<file path="src/rtl/token_drop_ctrl.sv">
// token_drop_ctrl: owns the board, cursor and turn; animates a falling token,
// lands it, then hands newrow/newcolumn to the victory checker.
module token_drop_ctrl #(
  parameter int NROWS      = 8,
  parameter int NCOLS      = 8,
  parameter int FALL_TICKS = 2500000
) (
  input  logic               clk,
  input  logic               reset,
  input  logic               move_left,
  input  logic               move_right,
  input  logic               drop,
  input  logic [6:0]         winner,
  output logic [15:0][15:0]  red,
  output logic [15:0][15:0]  grn,
  output logic [4:0]         newrow,
  output logic [4:0]         newcolumn,
  output logic [3:0]         cursor_col,
  output logic               turn_grn,
  output logic               fall_valid,
  output logic [3:0]         fall_row,
  output logic               busy,
  output logic               game_over,
  output logic               draw
);
  localparam logic [2:0]  IDLE = 3'd0, FALL = 3'd1, LAND = 3'd2, CHECK = 3'd3, WIN = 3'd4, DRAW = 3'd5;
  localparam logic [3:0]  LAST_ROW  = 4'(NROWS - 1);
  localparam logic [3:0]  LAST_COL  = 4'(NCOLS - 1);
  localparam logic [3:0]  MID_COL   = 4'(NCOLS / 2);
  localparam logic [31:0] LAST_TICK = 32'(FALL_TICKS - 1);
  localparam logic [15:0] COL_MASK  = 16'((1 << NCOLS) - 1);
  logic [2:0]        state_q, state_d;
  logic [15:0][15:0] red_q, red_d, grn_q, grn_d, occ;
  logic [3:0]        cur_q, cur_d, col_q, col_d, row_q, row_d, nxt_row;
  logic [4:0]        newrow_q, newrow_d, newcol_q, newcol_d;
  logic              turn_q, turn_d, fv_q, fv_d;
  logic [31:0]       cnt_q, cnt_d;
  assign occ     = red_q | grn_q;
  assign nxt_row = row_q + 4'd1;
  always_comb begin
    state_d  = state_q;
    red_d    = red_q;
    grn_d    = grn_q;
    cur_d    = cur_q;
    col_d    = col_q;
    row_d    = row_q;
    newrow_d = newrow_q;
    newcol_d = newcol_q;
    turn_d   = turn_q;
    fv_d     = fv_q;
    cnt_d    = cnt_q;
    case (state_q)
      IDLE: begin
        if (drop) begin
          if (!occ[0][cur_q]) begin
            row_d   = 4'd0;
            fv_d    = 1'b1;
            cnt_d   = 32'd0;
            col_d   = cur_q;
            state_d = FALL;
          end
        end else if (move_left ^ move_right) begin
          cur_d = move_left ? ((cur_q == 4'd0) ? LAST_COL : cur_q - 4'd1)
                            : ((cur_q == LAST_COL) ? 4'd0 : cur_q + 4'd1);
        end
      end
      FALL: begin
        if (cnt_q != LAST_TICK) cnt_d = cnt_q + 32'd1;
        else if (row_q == LAST_ROW || occ[nxt_row][col_q]) state_d = LAND;
        else begin
          row_d = nxt_row;
          cnt_d = 32'd0;
        end
      end
      LAND: begin
        if (turn_q) grn_d[row_q][col_q] = 1'b1;
        else red_d[row_q][col_q] = 1'b1;
        newrow_d = {1'b0, row_q};
        newcol_d = {1'b0, col_q};
        fv_d     = 1'b0;
        state_d  = CHECK;
      end
      CHECK: begin
        // winner is evaluated on the board that landed last cycle
        if (winner != 7'h7F) state_d = WIN;
        else if ((occ[0] & COL_MASK) == COL_MASK) state_d = DRAW;
        else begin
          turn_d  = !turn_q;
          state_d = IDLE;
        end
      end
      default: state_d = state_q;
    endcase
  end
  always_ff @(posedge clk) begin
    if (reset) begin
      state_q  <= IDLE;
      red_q    <= '0;
      grn_q    <= '0;
      cur_q    <= MID_COL;
      col_q    <= 4'd0;
      row_q    <= 4'd0;
      newrow_q <= 5'd0;
      newcol_q <= 5'd0;
      turn_q   <= 1'b1;
      fv_q     <= 1'b0;
      cnt_q    <= 32'd0;
    end else begin
      state_q  <= state_d;
      red_q    <= red_d;
      grn_q    <= grn_d;
      cur_q    <= cur_d;
      col_q    <= col_d;
      row_q    <= row_d;
      newrow_q <= newrow_d;
      newcol_q <= newcol_d;
      turn_q   <= turn_d;
      fv_q     <= fv_d;
      cnt_q    <= cnt_d;
    end
  end
  assign red        = red_q;
  assign grn        = grn_q;
  assign newrow     = newrow_q;
  assign newcolumn  = newcol_q;
  assign cursor_col = cur_q;
  assign turn_grn   = turn_q;
  assign fall_valid = fv_q;
  assign fall_row   = row_q;
  assign busy       = state_q != IDLE;
  assign game_over  = (state_q == WIN) || (state_q == DRAW);
  assign draw       = state_q == DRAW;
endmodule

</file>
<file path="config.mk">
export PLATFORM = asap7
export DESIGN_NAME = token_drop_ctrl
export DESIGN_NICKNAME = d
export VERILOG_FILES = /design/src/rtl/token_drop_ctrl.sv
export SDC_FILE = /design/constraint.sdc
export NUM_CORES = 1
export LEC_CHECK = 0
export ABC_AREA = 1
export BUFFER_PORTS_ARGS = -buffer_cell BUFx2_ASAP7_75t_R
export CAP_MARGIN = 20
export CORE_ASPECT_RATIO = 0.8
export CORE_UTILIZATION = 55
export CORNER = TC
export CTS_CLUSTER_DIAMETER = 50
export DETAILED_ROUTE_END_ITERATION = 10
export PLACE_DENSITY_LB_ADDON = 0.25
export SKIP_CTS_REPAIR_TIMING = 1
export SKIP_LAST_GASP = 1
export SYNTH_ARGS = -nofsm -noshare
export SYNTH_HDL_FRONTEND = slang
export SYNTH_SLANG_ARGS = --single-unit
</file>
<file path="constraint.sdc">
# times in ps, capacitances in fF
create_clock -name clk -period 1115 [get_ports clk]
set_input_delay 167.25 -clock clk [delete_from_list [all_inputs] [get_ports clk]]
set_output_delay 167.25 -clock clk [all_outputs]
set_load 0.5 [all_outputs]
</file>
<file path="asap7_excerpts/config.mk">
# Excerpt of asap7/config.mk
# The design's config.mk overrides what is set with ?=.
export DONT_USE_CELLS          = *x1p*_ASAP7* *xp*_ASAP7*
export DONT_USE_CELLS          += SDF* ICG*
export MIN_ROUTING_LAYER       ?= M2
export MIN_CLK_ROUTING_LAYER   ?= M4
export MAX_ROUTING_LAYER       ?= M7
</file>
<file path="asap7_excerpts/tech.lef">
# Excerpt of asap7/lef/asap7_tech_1x_201209.lef
LAYER M1
  TYPE ROUTING ;
  DIRECTION VERTICAL ;
  PITCH 0.036 ;
  WIDTH 0.018 ;
END M1
LAYER M2
  TYPE ROUTING ;
  DIRECTION HORIZONTAL ;
  WIDTH 0.018 ;
  PITCH 0.045 0.036 ;
END M2
LAYER M3
  TYPE ROUTING ;
  DIRECTION VERTICAL ;
  PITCH 0.036 ;
  WIDTH 0.018 ;
END M3
LAYER M4
  TYPE ROUTING ;
  DIRECTION HORIZONTAL ;
  PITCH 0.048 ;
  WIDTH 0.024 ;
END M4
LAYER M5
  TYPE ROUTING ;
  DIRECTION VERTICAL ;
  PITCH 0.048 ;
  WIDTH 0.024 ;
END M5
LAYER M6
  TYPE ROUTING ;
  DIRECTION HORIZONTAL ;
  PITCH 0.064 ;
  WIDTH 0.032 ;
END M6
LAYER M7
  TYPE ROUTING ;
  DIRECTION VERTICAL ;
  PITCH 0.064 ;
  WIDTH 0.032 ;
  TYPE ROUTING ;
  DIRECTION VERTICAL ;
END M7
# Excerpt of asap7/lef/asap7sc7p5t_28_R_1x_220121a.lef
SITE asap7sc7p5t
  CLASS CORE ;
  SIZE 0.054 BY 0.270 ;
END asap7sc7p5t
</file>
<file path="asap7_excerpts/setRC.tcl">
# Excerpt of asap7/setRC.tcl
# kohm/um and fF/um, for estimates until the routed wires are extracted.
set_layer_rc -layer M2 -resistance 4.62311E-02 -capacitance 1.84542E-01
set_layer_rc -layer M3 -resistance 3.63251E-02 -capacitance 1.53955E-01
set_layer_rc -layer M4 -resistance 2.03083E-02 -capacitance 1.89434E-01
set_layer_rc -layer M5 -resistance 1.93005E-02 -capacitance 1.71593E-01
set_layer_rc -layer M6 -resistance 1.18619E-02 -capacitance 1.76146E-01
set_layer_rc -layer M7 -resistance 1.25311E-02 -capacitance 1.47030E-01
set_wire_rc -signal -resistance 3.23151E-02 -capacitance 1.73323E-01
set_wire_rc -clock -resistance 5.13971E-02 -capacitance 1.44549E-01
</file>
<file path="asap7_excerpts/cells.lib">
/* An excerpt, not the whole library; the values are those that the flow read. It holds, for a
   selection of cell families, the type with the most total area after synthesis of the first run.
   It also covers part of the worst setup path after synthesis of the first run. Delay tables are
   given for some arcs of that path, cut to the rows and columns near its slews and loads. Where
   several tables fit an arc's edges, the slowest sets its delay; tables that set no delay on this
   path are left out. All files have the units and conditions of the first. Other cells, attributes
   and tables are omitted. */
/* asap7/lib/NLDM/asap7sc7p5t_AO_RVT_TT_nldm_211120.lib.gz */
library (asap7sc7p5t_AO_RVT_TT_nldm_211120) {
  delay_model : table_lookup;
  capacitive_load_unit (1,ff);
  leakage_power_unit : "1pW";
  time_unit : "1ps";
  voltage_unit : "1V";
  nom_temperature : 25;
  nom_voltage : 0.7;
  operating_conditions (PVT_0P7V_25C) {
    process : 1;
    temperature : 25;
    voltage : 0.7;
  }
  cell (AOI21x1_ASAP7_75t_R) {
    area : 0.11664;
    leakage_power () {
      value : 126.959;
    }
    pin (Y) {
      direction : output;
      function : "(!A1 * !B) + (!A2 * !B)";
      max_capacitance : 23.04;
    }
    pin (A1) {
      direction : input;
      capacitance : 1.11252;
      rise_capacitance : 1.09883;
      fall_capacitance : 1.11252;
    }
    pin (A2) {
      direction : input;
      capacitance : 0.963289;
      rise_capacitance : 0.963289;
      fall_capacitance : 0.962465;
    }
    pin (B) {
      direction : input;
      capacitance : 1.13437;
      rise_capacitance : 1.13437;
      fall_capacitance : 1.1324;
    }
  }
}
/* asap7/lib/NLDM/asap7sc7p5t_INVBUF_RVT_TT_nldm_220122.lib.gz */
library (asap7sc7p5t_INVBUF_RVT_TT_nldm_211120) {
  lu_table_template (delay_template_7x7_x1) {
    variable_1 : input_net_transition;
    variable_2 : total_output_net_capacitance;
  }
  cell (BUFx6f_ASAP7_75t_R) {
    area : 0.1458;
    pin (Y) {
      direction : output;
      function : "A";
      max_capacitance : 184.32;
      timing () {
        related_pin : "A";
        timing_sense : positive_unate;
        timing_type : combinational;
        cell_rise (delay_template_7x7_x1) {
          index_1 ("40, 80, 160");
          index_2 ("5.76, 11.52");
          values ( \
            "27.1907, 31.4782", \
            "34.1041, 38.4662", \
            "43.3018, 47.886" \
          );
        }
      }
    }
    pin (A) {
      direction : input;
      capacitance : 1.20287;
      rise_capacitance : 1.20169;
      fall_capacitance : 1.20287;
    }
  }
  cell (INVx1_ASAP7_75t_R) {
    area : 0.04374;
    leakage_power () {
      value : 51.1588;
    }
    pin (Y) {
      direction : output;
      function : "!A";
      max_capacitance : 46.08;
    }
    pin (A) {
      direction : input;
      capacitance : 0.619928;
      rise_capacitance : 0.619928;
      fall_capacitance : 0.619647;
    }
  }
}
/* asap7/lib/NLDM/asap7sc7p5t_OA_RVT_TT_nldm_211120.lib.gz */
library (asap7sc7p5t_OA_RVT_TT_nldm_211120) {
  lu_table_template (delay_template_7x7_x1) {
    variable_1 : input_net_transition;
    variable_2 : total_output_net_capacitance;
  }
  cell (OAI21x1_ASAP7_75t_R) {
    area : 0.11664;
    pin (Y) {
      direction : output;
      function : "(!A1 * !A2) + (!B)";
      max_capacitance : 46.08;
      timing () {
        related_pin : "B";
        timing_sense : negative_unate;
        timing_type : combinational;
        when : "(!A1 * A2)";
        cell_fall (delay_template_7x7_x1) {
          index_1 ("40, 80");
          index_2 ("0.72, 1.44");
          values ( \
            "15.9785, 19.4435", \
            "20.6534, 25.3402" \
          );
        }
      }
    }
    pin (A1) {
      direction : input;
      capacitance : 1.1124;
      rise_capacitance : 1.1124;
      fall_capacitance : 1.09705;
    }
    pin (A2) {
      direction : input;
      capacitance : 0.952497;
      rise_capacitance : 0.952497;
      fall_capacitance : 0.952422;
    }
    pin (B) {
      direction : input;
      capacitance : 1.25069;
      rise_capacitance : 1.24855;
      fall_capacitance : 1.25069;
    }
  }
}
/* asap7/lib/NLDM/asap7sc7p5t_SEQ_RVT_TT_nldm_220123.lib */
library (asap7sc7p5t_SEQ_RVT_TT_nldm_220123) {
  cell (DFFHQNx1_ASAP7_75t_R) {
    area : 0.2916;
    leakage_power () {
      value : 229.737;
    }
    pin (QN) {
      direction : output;
      function : "IQN";
      max_capacitance : 46.08;
    }
    pin (CLK) {
      direction : input;
      capacitance : 0.474736;
      rise_capacitance : 0.474467;
      fall_capacitance : 0.474736;
    }
    pin (D) {
      direction : input;
      capacitance : 0.558822;
      rise_capacitance : 0.558822;
      fall_capacitance : 0.555706;
    }
    ff (IQN,IQNN) {
      clocked_on : "CLK";
      next_state : "!D";
    }
  }
}
/* asap7/lib/NLDM/asap7sc7p5t_SIMPLE_RVT_TT_nldm_211120.lib.gz */
library (asap7sc7p5t_SIMPLE_RVT_TT_nldm_211120) {
  lu_table_template (delay_template_7x7_x1) {
    variable_1 : input_net_transition;
    variable_2 : total_output_net_capacitance;
  }
  cell (NAND2x1_ASAP7_75t_R) {
    area : 0.08748;
    pin (Y) {
      direction : output;
      function : "(!A) + (!B)";
      max_capacitance : 46.08;
      timing () {
        related_pin : "B";
        timing_sense : negative_unate;
        timing_type : combinational;
        cell_fall (delay_template_7x7_x1) {
          index_1 ("10, 20, 40");
          index_2 ("0.72, 1.44");
          values ( \
            "8.14373, 10.2745", \
            "10.2158, 13.1088", \
            "12.9037, 16.8992" \
          );
        }
      }
    }
    pin (A) {
      direction : input;
      capacitance : 0.990183;
      rise_capacitance : 0.990183;
      fall_capacitance : 0.953971;
    }
    pin (B) {
      direction : input;
      capacitance : 0.990331;
      rise_capacitance : 0.988843;
      fall_capacitance : 0.990331;
    }
  }
  cell (OR3x1_ASAP7_75t_R) {
    area : 0.08748;
    leakage_power () {
      value : 98.7865;
    }
    pin (Y) {
      direction : output;
      function : "(A) + (B) + (C)";
      max_capacitance : 46.08;
    }
    pin (A) {
      direction : input;
      capacitance : 0.591509;
      rise_capacitance : 0.591509;
      fall_capacitance : 0.589412;
    }
    pin (B) {
      direction : input;
      capacitance : 0.553062;
      rise_capacitance : 0.541743;
      fall_capacitance : 0.553062;
    }
    pin (C) {
      direction : input;
      capacitance : 0.553348;
      rise_capacitance : 0.540973;
      fall_capacitance : 0.553348;
    }
  }
  cell (XOR2x2_ASAP7_75t_R) {
    area : 0.16038;
    pin (Y) {
      direction : output;
      function : "(A * !B) + (!A * B)";
      max_capacitance : 92.16;
      timing () {
        related_pin : "A";
        timing_sense : positive_unate;
        timing_type : combinational;
        when : "!B";
        cell_fall (delay_template_7x7_x1) {
          index_1 ("20, 40, 80");
          index_2 ("1.44, 2.88, 5.76");
          values ( \
            "30.7629, 34.3756, 40.287", \
            "37.2892, 40.904, 46.8308", \
            "47.2866, 51.0769, 57.1851" \
          );
        }
      }
    }
    pin (A) {
      direction : input;
      capacitance : 0.920837;
      rise_capacitance : 0.839147;
      fall_capacitance : 0.920837;
    }
    pin (B) {
      direction : input;
      capacitance : 0.972031;
      rise_capacitance : 0.972031;
      fall_capacitance : 0.964337;
    }
  }
}
</file>
* Use of the excerpt's cells after synthesis of the first run
** Cells by type
- DFFHQNx1 :: count 569, area of all instances 165.920 um^2
- AOI21x1 :: count 595, area of all instances 69.401 um^2
- OR3x1 :: count 553, area of all instances 48.376 um^2
- INVx1 :: count 599, area of all instances 26.200 um^2
- NAND2x1 :: count 236, area of all instances 20.645 um^2
- OAI21x1 :: count 108, area of all instances 12.597 um^2
- XOR2x2 :: count 7, area of all instances 1.123 um^2
- BUFx6f :: count 3, area of all instances 0.437 um^2
- types not in the excerpt (26) :: count 708, area of all instances 65.727 um^2
- total :: count 3378, area of all instances 410.427 um^2

* Worst setup path after synthesis of the first run, arc by arc
No wires, ideal clock.
** Start of the path
- Kind :: flip-flop to flip-flop
- Clock arrival at the launching flip-flop :: 0.0 ps
** Arc by arc
- DFFHQNx1 :: arc CLK->QN, edges rise->rise, input transition 0.0 ps, load capacitance 0.63 fF, cell delay 44.5 ps, arrival at the output 44.5 ps
- BUFx3 :: arc A->Y, edges rise->rise, input transition 17.0 ps, load capacitance 10.09 fF, cell delay 31.9 ps, arrival at the output 76.4 ps
- NOR2x2 :: arc B->Y, edges rise->fall, input transition 33.5 ps, load capacitance 5.53 fF, cell delay 23.8 ps, arrival at the output 100.2 ps
- XOR2x2 :: arc A->Y, edges fall->fall, input transition 27.6 ps, load capacitance 3.84 fF, cell delay 38.8 ps, arrival at the output 139.1 ps
- INVx2 :: arc A->Y, edges fall->rise, input transition 20.0 ps, load capacitance 3.77 fF, cell delay 16.7 ps, arrival at the output 155.7 ps
- BUFx2 :: arc A->Y, edges rise->rise, input transition 20.6 ps, load capacitance 12.49 fF, cell delay 45.1 ps, arrival at the output 200.8 ps
- OAI21x1 :: arc B->Y, edges rise->fall, input transition 58.0 ps, load capacitance 0.96 fF, cell delay 19.4 ps, arrival at the output 220.3 ps
- AOI21x1 :: arc A2->Y, edges fall->rise, input transition 21.5 ps, load capacitance 0.95 fF, cell delay 15.4 ps, arrival at the output 235.7 ps
- OAI21x1 :: arc A2->Y, edges rise->fall, input transition 20.5 ps, load capacitance 0.99 fF, cell delay 12.1 ps, arrival at the output 247.8 ps
- NAND2x1 :: arc B->Y, edges fall->rise, input transition 23.3 ps, load capacitance 1.11 fF, cell delay 16.1 ps, arrival at the output 263.8 ps
- OAI21x1 :: arc A1->Y, edges rise->fall, input transition 18.3 ps, load capacitance 0.95 fF, cell delay 11.0 ps, arrival at the output 274.8 ps
- NAND2x1 :: arc A->Y, edges fall->rise, input transition 16.1 ps, load capacitance 2.27 fF, cell delay 20.7 ps, arrival at the output 295.5 ps
- OAI21x1 :: arc A2->Y, edges rise->fall, input transition 27.6 ps, load capacitance 8.06 fF, cell delay 34.4 ps, arrival at the output 329.9 ps
- OAI21x1 :: arc A2->Y, edges fall->rise, input transition 60.0 ps, load capacitance 5.58 fF, cell delay 43.5 ps, arrival at the output 373.4 ps
- BUFx6f :: arc A->Y, edges rise->rise, input transition 60.9 ps, load capacitance 9.89 fF, cell delay 33.9 ps, arrival at the output 407.3 ps
- NAND2x1 :: arc B->Y, edges rise->fall, input transition 20.1 ps, load capacitance 0.96 fF, cell delay 11.2 ps, arrival at the output 418.5 ps
- AOI21x1 :: arc A2->Y, edges fall->rise, input transition 13.7 ps, load capacitance 0.56 fF, cell delay 11.9 ps, arrival at the output 430.4 ps
** End of the path
- Arrival time :: 430.4 ps
- Data required time :: 1093.5 ps
- Setup slack :: 663.1 ps

==> results of run 1 <==
## worst max-delay path, cell delays in order, from the launching register on
cell and delay [ps]:
DFFHQNx1 140, NOR2x2 127, XOR2x2 141, INVx2 140, NAND2x1 43, NOR2x1 21
NOR2x1 15, OAI21x1 12, NAND2x1 17, OAI21x1 13, NAND2x1 23, OAI21x1 38
OAI21x1 22, BUFx3 59, NAND2x1 22, AOI21x1 16
## cells in the final DEF, fill, tap and decap left out, types with 2 or more instances in the layout
cell type	synthesis	routed
DFFHQNx1	569	569
AOI22x1	12	12
BUFx6f	3	8
NOR2x1	51	51
INVx1	599	599
BUFx24	0	7
XOR2x2	7	7
NOR3x1	6	6
INVx3	1	2
BUFx4f	0	6
TIELOx1	1	2
OA21x2	22	22
BUFx8	0	4
AO22x1	4	4
INVx2	4	4
NAND3x1	12	12
INVx8	0	2
AOI21x1	595	595
OR3x1	553	553
AND3x1	19	19
OAI22x1	73	73
BUFx3	6	24
OAI21x1	108	108
NOR2x2	2	2
OA211x2	4	4
AND5x1	4	4
AND4x1	8	8
BUFx2	256	544
BUFx10	0	8
BUFx16f	0	26
AO21x1	41	41
AND2x2	175	175
NAND2x1	236	236
## power by group through the flow
stage,combinational [uW],sequential [uW],clock (uW)
2_1_floorplan,183,643,0
3_3_place_gp,203,649,0
3_5_place_dp,203,649,0
4_1_cts,203,628,459
5_1_grt,216,626,476
6_report,211,626,462
## path summary, 6_finish.rpt
kind	end	slack, ps	cells after the start
min	grn[186]	53	1
min reg2reg	grn[186]	53	1
max	cnt_q[7]	189	15
max reg2reg	cnt_q[7]	189	15
## per-layer routing
layer / vias up / wire [um]
M1: 11550 / -
M2: 17460 / 4363
M3: 2770 / 5748
M4: 454 / 1739
M5: 2 / 436
M6: 0 / 2
M7: - / 0
## state kept, by name (all words and copies together), names as in the netlist
signal and cells:
red 256, turn_grn 1, cursor_col 4, state_q 3
newcolumn 4, cnt_q 32, col_q 4, fall_row 4
newrow 4, grn 256, fall_valid 1
## cells in the mapped netlist, types with 6 or more instances
cell and n:
AND2x2 175, AND3x1 19, AND4x1 8, AO21x1 41, AOI21x1 595, AOI22x1 12
BUFx2 256, BUFx3 6, DFFHQNx1 569, INVx1 599, NAND2x1 236, NAND3x1 12
NOR2x1 51, NOR3x1 6, OA21x2 22, OAI21x1 108, OAI22x1 73, OR3x1 553
XOR2x2 7
## cells by family after synthesis
family	Yosys count
compound gates	861
other cells	1
xor+xnor	8
flops	569
buf+inv	870
simple gates	1069
## layout make-up
class / count / area [um2]
clock inverter: 5 / 0.5832
timing repair buffer: 580 / 44.54
inverter: 604 / 26.51
clock buffer: 47 / 12.82
sequential: 569 / 165.9
fill: 4011 / 286.3
tie: 2 / 0.08748
multi-input combinational: 1938 / 198.1
tap: 226 / 6.590
## stage by stage
stage | cells | total power (uW) | util, % | hold slack (ps) | setup WS, ps
3_5_place_dp | 3916 | 852.3 | 59.40 | 53.32 | 229.2
4_1_cts | 3968 | 1290 | 61.21 | 53.24 | 224.9
3_3_place_gp | 3916 | 852.2 | 59.40 | 52.88 | 234.6
5_1_grt | 3971 | 1317 | 61.39 | 54.62 | 174.3
6_report | 3971 | 1299 | 61.39 | 52.98 | 188.6
2_1_floorplan | 3379 | 826.3 | - | 51.38 | 663.1
==> results.sh, run 1 <==
export IMPL_cts_made_buffers=29
export IMPL_fin_crit_sh_pct=83.09
export IMPL_power_density_nw_per_um2=2854
export IMPL_synth_cell_types=34
export IMPL_final_setup_skew_ps=13.54
export IMPL_first_iter_violations=803
export IMPL_viasPerCell=8.118
export IMPL_die_h_um=26.43
export IMPL_swShare_pct=30.35
export IMPL_use_m4_pct=5.903
export IMPL_synth_cells=3378
export IMPL_grt_busiest_layer="M2"
export IMPL_num_io_pins=547
export IMPL_setup_viol=0
export IMPL_drc=0
export IMPL_rsz0062_at_grt="no"
export IMPL_fmax_mhz=1079
export IMPL_switchingPower_uw=394.2
export IMPL_yosys_area_share_simple_pct=23.21
export IMPL_drt_total_wl_um=12290
export IMPL_synthFlopType="DFFHQNx1"
export IMPL_gp_congestion=0.6053
export IMPL_worst_slew_pin_slew_ps=307.3
export IMPL_synth_fa_ha_area_share_pct=0
export IMPL_track_usage_pct=16.36
export IMPL_slew_headroom_pct=3.973
export IMPL_cts_buffer_depth=3
export IMPL_yosysSeqAreaShare_pct=40.43
export IMPL_p_clk_share_pct=35.6
export IMPL_dpl_instance_area_um2=440.4
export IMPL_dieArea_um2=860.2
export IMPL_grt_pass1_vias=26930
export IMPL_p_leak_uw=0.4539
export IMPL_cp_max_fo=32
export IMPL_htree_levels=1
export IMPL_die_w_um=32.54
export IMPL_worstSetupPathType="flip-flop to flip-flop"
export IMPL_synth_area_leader_cell="DFFHQNx1"
export IMPL_yosys_register_bits=569
export IMPL_async_flop_share_pct=0
export IMPL_num_antenna_cells=0
export IMPL_core_area_um2=741.4
export IMPL_postSynthAreaPerCell_um2=0.1215
export IMPL_run_status="complete, no violations"
export IMPL_cts_root_buf="BUFx8"
export IMPL_syn_to_final_growth_pct=10.89
export IMPL_rows=90
export IMPL_seqPwrFrac_pct=48.2
export IMPL_grt_pass1_wl_um=17320
export IMPL_fin_area_um2=455.1
export IMPL_startpoint="fall_row[0]"
export IMPL_max_vdd_ir_drop_mv=1.432
export IMPL_combPwrFrac_pct=16.2
export IMPL_synth_comb_area_leader="compound AO/OA/AOI/OAI gates"
export IMPL_via_count=32240
export IMPL_cts_tree="built"
export IMPL_yosysWarnings=1
export IMPL_worstPathArrival_ps=1011
export IMPL_hp_start="grn[186]"
export IMPL_final_hold_violation_count=0
export IMPL_clkSinkCount=569
export IMPL_min_path_type="flip-flop to flip-flop"
export IMPL_use_m3_pct=32.02
export IMPL_insertion_delay_ps=108
export IMPL_post_drt_wl_per_cell_um=3.095
export IMPL_clk_pin_slew_ps=19
export IMPL_synth_compound_area_share_pct=24.74
export IMPL_slew_viol_final=0
export IMPL_layout_min_cycle_time_ps=926.4
export IMPL_cap_violations=0
export IMPL_dp_hpwl_um=9027
export IMPL_ant_nets=0
export IMPL_synthXorXnorAreaFrac_pct=0.3126
export IMPL_initial_utilization_pct=55.36
export IMPL_setup_worst_path_end_class="flip-flop"
export IMPL_cp_start_kind="flip-flop"
export IMPL_synth_top_area_share_pct=40.43
export IMPL_io_buffers=544
export IMPL_tns_ps=0
export IMPL_drive_above_1_share_pct=22.70
export IMPL_gr_total_overflow=0
export IMPL_grt_max_degree=137
export IMPL_m2_usage_pct=38.81
export IMPL_synthesis_area_um2=410.4
export IMPL_regToRegStartpoint="fall_row[0]"
export IMPL_finalNetCount=3736
export IMPL_p_int_uw=904.2
export IMPL_required_ps=1199
export IMPL_drt_pass1_iterations=4
export IMPL_synth_top_cells_by_area="DFFHQNx1, AOI21x1, OR3x1, INVx1, NAND2x1"
Note: power is estimated with default switching activity, not from simulation.
==> inputs of run 2 (changes only) <==
Clock period 1115 ps to 955 ps, I/O delays scaled along.
==> run 2 against run 1 <==
Compared with the run above:
- the flow now finishes with violations (slew limit)
- non-clock buffer count grew 4
- cell area shrank 0.13%
- die area unchanged
==> results.sh, run 2 (synthesis gave the netlist of run 1 again) <==
export IMPL_run_status="finished, violations left"
export IMPL_violations="slew limit"
export IMPL_core_area_um2=741.4
export IMPL_route_m4_wl_um=1799
export IMPL_worst_slew_pin_slew_ps=404.8
export IMPL_setup_worst_path_end_class="flip-flop"
export IMPL_layout_commonest_cell="INVx1"
export IMPL_rsz0062_at_grt="no"
export IMPL_slew_headroom_pct=-26.51
export IMPL_via_count=32300
export IMPL_syn_to_final_growth_pct=10.75
export IMPL_crit_buf_inv=2
export IMPL_tns_ps=0
export IMPL_grt_pass1_wl_um=17390
export IMPL_required_ps=1038
export IMPL_drt_pass1_iterations=4
export IMPL_dieArea_um2=860.2
export IMPL_cts_made_buffers=30
export IMPL_fmax_mhz=1181
export IMPL_drt_m2_wl_um=4354
export IMPL_die_w_um=32.54
export IMPL_cpPeakStageDelay_ps=142
export IMPL_final_cell_mix="INVx1, AOI21x1, DFFHQNx1"
export IMPL_rows=90
export IMPL_gr_total_overflow=0
export IMPL_worstSetupPathType="flip-flop to flip-flop"
export IMPL_path_cells="NOR2x2 > XOR2x2 > INVx2 > NAND2x1 > NOR2x1 > NOR2x1 > OAI21x1 > NAND2x1 > OAI21x1 > NAND2x1 > OAI21x1 > OAI21x1 > BUFx3 > NAND2x1 > AOI21x1"
export IMPL_regToRegStartpoint="fall_row[1]"
export IMPL_slew_viol_final=78
export IMPL_min_path_type="flip-flop to flip-flop"
export IMPL_dp_hpwl_um=9143
export IMPL_final_hold_violation_count=0
export IMPL_track_usage_pct=16.47
export IMPL_final_core_util_pct=61.31
export IMPL_clkSinkCount=569
export IMPL_cp_max_fo=32
export IMPL_startpoint="fall_row[1]"
export IMPL_final_setup_skew_ps=13.73
export IMPL_cp_top_family="simple AND/OR/NAND/NOR gates"
export IMPL_cts_buffer_depth=3
export IMPL_num_io_pins=547
export IMPL_p_leak_uw=0.4517
export IMPL_route_m3_wl_um=5745
export IMPL_clk_pin_slew_ps=19
export IMPL_cts_tree="built"
export IMPL_layout_min_cycle_time_ps=846.5
export IMPL_cts_root_buf="BUFx8"
export IMPL_first_iter_violations=815
export IMPL_grt_max_degree=186
export IMPL_r2r_setup_slack_ps=109
export IMPL_cp_start_kind="flip-flop"
export IMPL_grt_pass1_vias=27050
export IMPL_post_drt_wl_per_cell_um=3.103
export IMPL_max_vdd_ir_drop_mv=1.694
export IMPL_io_buffers=544
export IMPL_cp_slowest_cell="XOR2x2"
export IMPL_htree_levels=1
export IMPL_finalNetCount=3741
export IMPL_fin_crit_sh_pct=88.64
export IMPL_worstPathArrival_ps=930
export IMPL_power_density_nw_per_um2=3284
export IMPL_viasPerCell=8.117
export IMPL_drc=0
export IMPL_hp_start="red[186]"
export IMPL_cap_violations=0
export IMPL_setup_viol=0
export IMPL_gp_congestion=0.6059
export IMPL_num_antenna_cells=0
export IMPL_die_h_um=26.43
export IMPL_insertion_delay_ps=108
export IMPL_drive_above_1_share_pct=22.86
export IMPL_initial_utilization_pct=55.36
export IMPL_drt_total_wl_um=12350
export IMPL_ant_nets=0
## run 2: changes by cell type in the layout (fill, tap and decap cells not counted), sizes merged
cell,previous run,this run
BUF,627,630
CKINVDC,0,1
INV,609,613
## run 2: worst paths after layout
check / end / cells past startpoint
setup reg to reg: cnt_q[27] / 15
hold / removal: red[186] / 1
hold reg to reg: red[186] / 1
setup / recovery: cnt_q[27] / 15
## run 2: area by class of cell
| class | count | area, um2 |
|---|---|---|
| Sequential cell | 569 | 165.9 |
| Timing Repair Buffer | 584 | 44.54 |
| Tap cell | 226 | 6.590 |
| Fill cell | 4126 | 286.8 |
| Inverter | 604 | 26.51 |
| Clock inverter | 10 | 1.181 |
| Multi-Input combinational cell | 1938 | 198.1 |
| Clock buffer | 46 | 11.65 |
| Tie cell | 2 | 0.08748 |
## run 2: metrics by stage
stage / cells / total power (uW) / hold slack, ps / cell area (um2) / setup WS [ps]
after global routing: 3979 / 1515 / 54.33 / 454.5 / 96.12
final: 3979 / 1493 / 53.06 / 454.5 / 108.5
after detailed placement: 3921 / 996.1 / 53.38 / 440.8 / 143.2
after global placement: 3921 / 995.3 / 52.87 / 440.8 / 155.9
after floorplan: 3379 / 964.7 / 51.38 / 410.5 / 503.1
after CTS: 3977 / 1484 / 53.31 / 453.7 / 137.8
## run 2: power breakdown
group	leakage [uW]	internal, uW	switching, uW	total (uW)
Combinational	0.308	51.7	196	248
Sequential	0.124	719	10.2	729
Clock	0.0192	260	256	516
Total	0.452	1030	462	1490
## run 2: routing by layer
layer / part of all wire [%] / GRT usage [%] / vias up
M7: 0 / 0 / -
M6: 0 / 0 / 0
M5: 3.6 / 3.301 / 0
M4: 15 / 6.459 / 481
M3: 47 / 32.05 / 2742
M2: 35 / 38.73 / 17510
M1: - / - / 11560
==> inputs of run 3 (changes only) <==
Clock period 955 ps to 870 ps, I/O delays scaled along.
==> run 3 against run 2 <==
Compared with the run above:
- the run still ends with slew limit unresolved
- non-clock buffer count is 1 lower
- first-iteration DRC count is 7.9% higher
- routed wire length is 0.34% higher
- via count hardly changed
- cell area hardly changed
- flip-flop and latch count stayed put
- global-route usage is 0.11 points higher
==> results.sh, run 3 (synthesis gave the netlist of run 1 again) <==
export IMPL_run_status="finished, violations left"
export IMPL_violations="slew limit"
export IMPL_reg2reg_depth=14
export IMPL_min_path_type="flip-flop to flip-flop"
export IMPL_cts_buffer_depth=3
export IMPL_initial_utilization_pct=55.36
export IMPL_setup_worst_path_end_class="flip-flop"
export IMPL_rows=90
export IMPL_place_ws_ps=98.47
export IMPL_slew_headroom_pct=-158.2
export IMPL_drt_total_wl_um=12390
export IMPL_cp_start_kind="flip-flop"
export IMPL_hold_path_end="red[186]"
export IMPL_fmax_mhz=1231
export IMPL_crit_buf_inv=2
export IMPL_setup_slack_ps=57.90
export IMPL_clkSinkCount=569
export IMPL_dp_cells=3921
export IMPL_required_ps=962
export IMPL_cap_violations=0
export IMPL_gr_total_overflow=0
export IMPL_final_cell_mix="INVx1, AOI21x1, DFFHQNx1"
export IMPL_critPathMostFrequentCell="OAI21x1"
export IMPL_grt_max_degree=197
export IMPL_setup_viol=0
export IMPL_drt_pass1_iterations=4
export IMPL_reg2reg_to="cnt_q[27]"
export IMPL_htree_levels=1
export IMPL_p_leak_uw=0.4521
export IMPL_cts_made_buffers=30
export IMPL_max_vdd_ir_drop_mv=2.470
export IMPL_worstSetupPathType="flip-flop to flip-flop"
export IMPL_via_count=32290
export IMPL_tns_ps=0
export IMPL_dieArea_um2=860.2
export IMPL_die_h_um=26.43
export IMPL_cts_root_buf="BUFx8"
export IMPL_regToRegStartpoint="fall_row[0]"
export IMPL_switchingPower_uw=507.9
export IMPL_post_drt_wl_per_cell_um=3.115
export IMPL_layout_commonest_cell="INVx1"
export IMPL_layout_min_cycle_time_ps=812.1
export IMPL_hold_slack_ps=52.76
export IMPL_num_antenna_cells=0
export IMPL_cp_max_fo=44
export IMPL_insertion_delay_ps=108
export IMPL_final_core_util_pct=61.32
export IMPL_syn_to_final_growth_pct=10.77
export IMPL_num_io_pins=547
export IMPL_r2r_setup_slack_ps=58
export IMPL_final_hold_violation_count=0
export IMPL_drive_above_1_share_pct=22.82
export IMPL_path_cells="NOR2x2 > INVx2 > OAI22x1 > OAI21x1 > AOI21x1 > OAI21x1 > AOI21x1 > NOR2x1 > NAND2x1 > OAI21x1 > OAI21x1 > BUFx3 > NAND2x1 > AOI21x1"
export IMPL_stdcell_count=3977
export IMPL_clk_pin_slew_ps=18
export IMPL_dp_hpwl_um=9162
export IMPL_combPwrFrac_pct=16.2
export IMPL_worst_slew_pin_slew_ps=826.1
export IMPL_slew_viol_final=253
export IMPL_viasPerCell=8.119
export IMPL_core_area_um2=741.4
export IMPL_track_usage_pct=16.57
export IMPL_cpPeakStageDelay_ps=165
export IMPL_grt_pass1_vias=27300
export IMPL_io_buffers=544
export IMPL_seqPwrFrac_pct=48.9
export IMPL_hp_start="red[186]"
export IMPL_fin_crit_sh_pct=93.35
export IMPL_p_clk_share_pct=34.9
export IMPL_worstPathArrival_ps=904
export IMPL_gp_congestion=0.6214
export IMPL_grt_pass1_wl_um=17530
export IMPL_nFillCells=4080
export IMPL_cp_top_family="buffers and inverters"
export IMPL_cts_tree="built"
export IMPL_drc=0
export IMPL_swShare_pct=30.95
export IMPL_min_path_cells=1
export IMPL_rsz0062_at_grt="no"
export IMPL_finalNetCount=3740
export IMPL_final_setup_skew_ps=15.24
export IMPL_ant_nets=0
export IMPL_die_w_um=32.54
export IMPL_power_density_nw_per_um2=3610
export IMPL_p_int_uw=1133
export IMPL_cp_slowest_cell="INVx2"
export IMPL_first_iter_violations=879
## run 3: through the flow
step | power (uW) | cell area (um2)
global route | 1667 | 454.6
floorplan | 1059 | 410.5
detailed placement | 1095 | 441.0
finish | 1641 | 454.6
CTS | 1637 | 454.2
global placement | 1095 | 441.0
## run 3: power groups by stage
| stage | sequential (uW) | clock [uW] | combinational [uW] |
|---|---|---|---|
| after global routing | 801 | 591 | 275 |
| after detailed placement | 832 | 0 | 263 |
| after global placement | 832 | 0 | 263 |
| final | 802 | 573 | 266 |
| after floorplan | 824 | 0 | 235 |
| after CTS | 804 | 570 | 263 |
## run 3: worst max-delay path by stage
stage,cells after the start,start,slack (ps),to
after floorplan,16,fall_row[1],418,cnt_q[27]
after global routing,14,fall_row[0],46,cnt_q[30]
after global placement,12,fall_row[0],111,cnt_q[29]
after detailed placement,14,fall_row[0],98,cnt_q[27]
after CTS,14,fall_row[0],96,cnt_q[17]
final,14,fall_row[0],58,cnt_q[27]
## run 3: final cells by class
type / count / area [um2] / area share [%]
clock buffers: 45 / 11.82 / 2.601
clock inverters: 10 / 1.371 / 0.3014
inverters: 604 / 26.51 / 5.830
multi-input cells: 1938 / 198.1 / 43.57
flip-flops and latches: 569 / 165.9 / 36.49
well taps: 226 / 6.590 / 1.450
tie cells: 2 / 0.08748 / 0.01924
repair buffers: 583 / 44.28 / 9.739
## run 3: metal layers
metal / vias to the layer above / track usage, % / share of wire [%] / wire length, um
M1: 11560 / - / - / -
M2: 17430 / 38.75 / 35 / 4323
M3: 2805 / 31.88 / 46 / 5709
M4: 490 / 7.098 / 15 / 1882
M5: 6 / 3.478 / 3.8 / 467
M6: 2 / 0 / 0.032 / 4
M7: - / 0 / 0 / 0
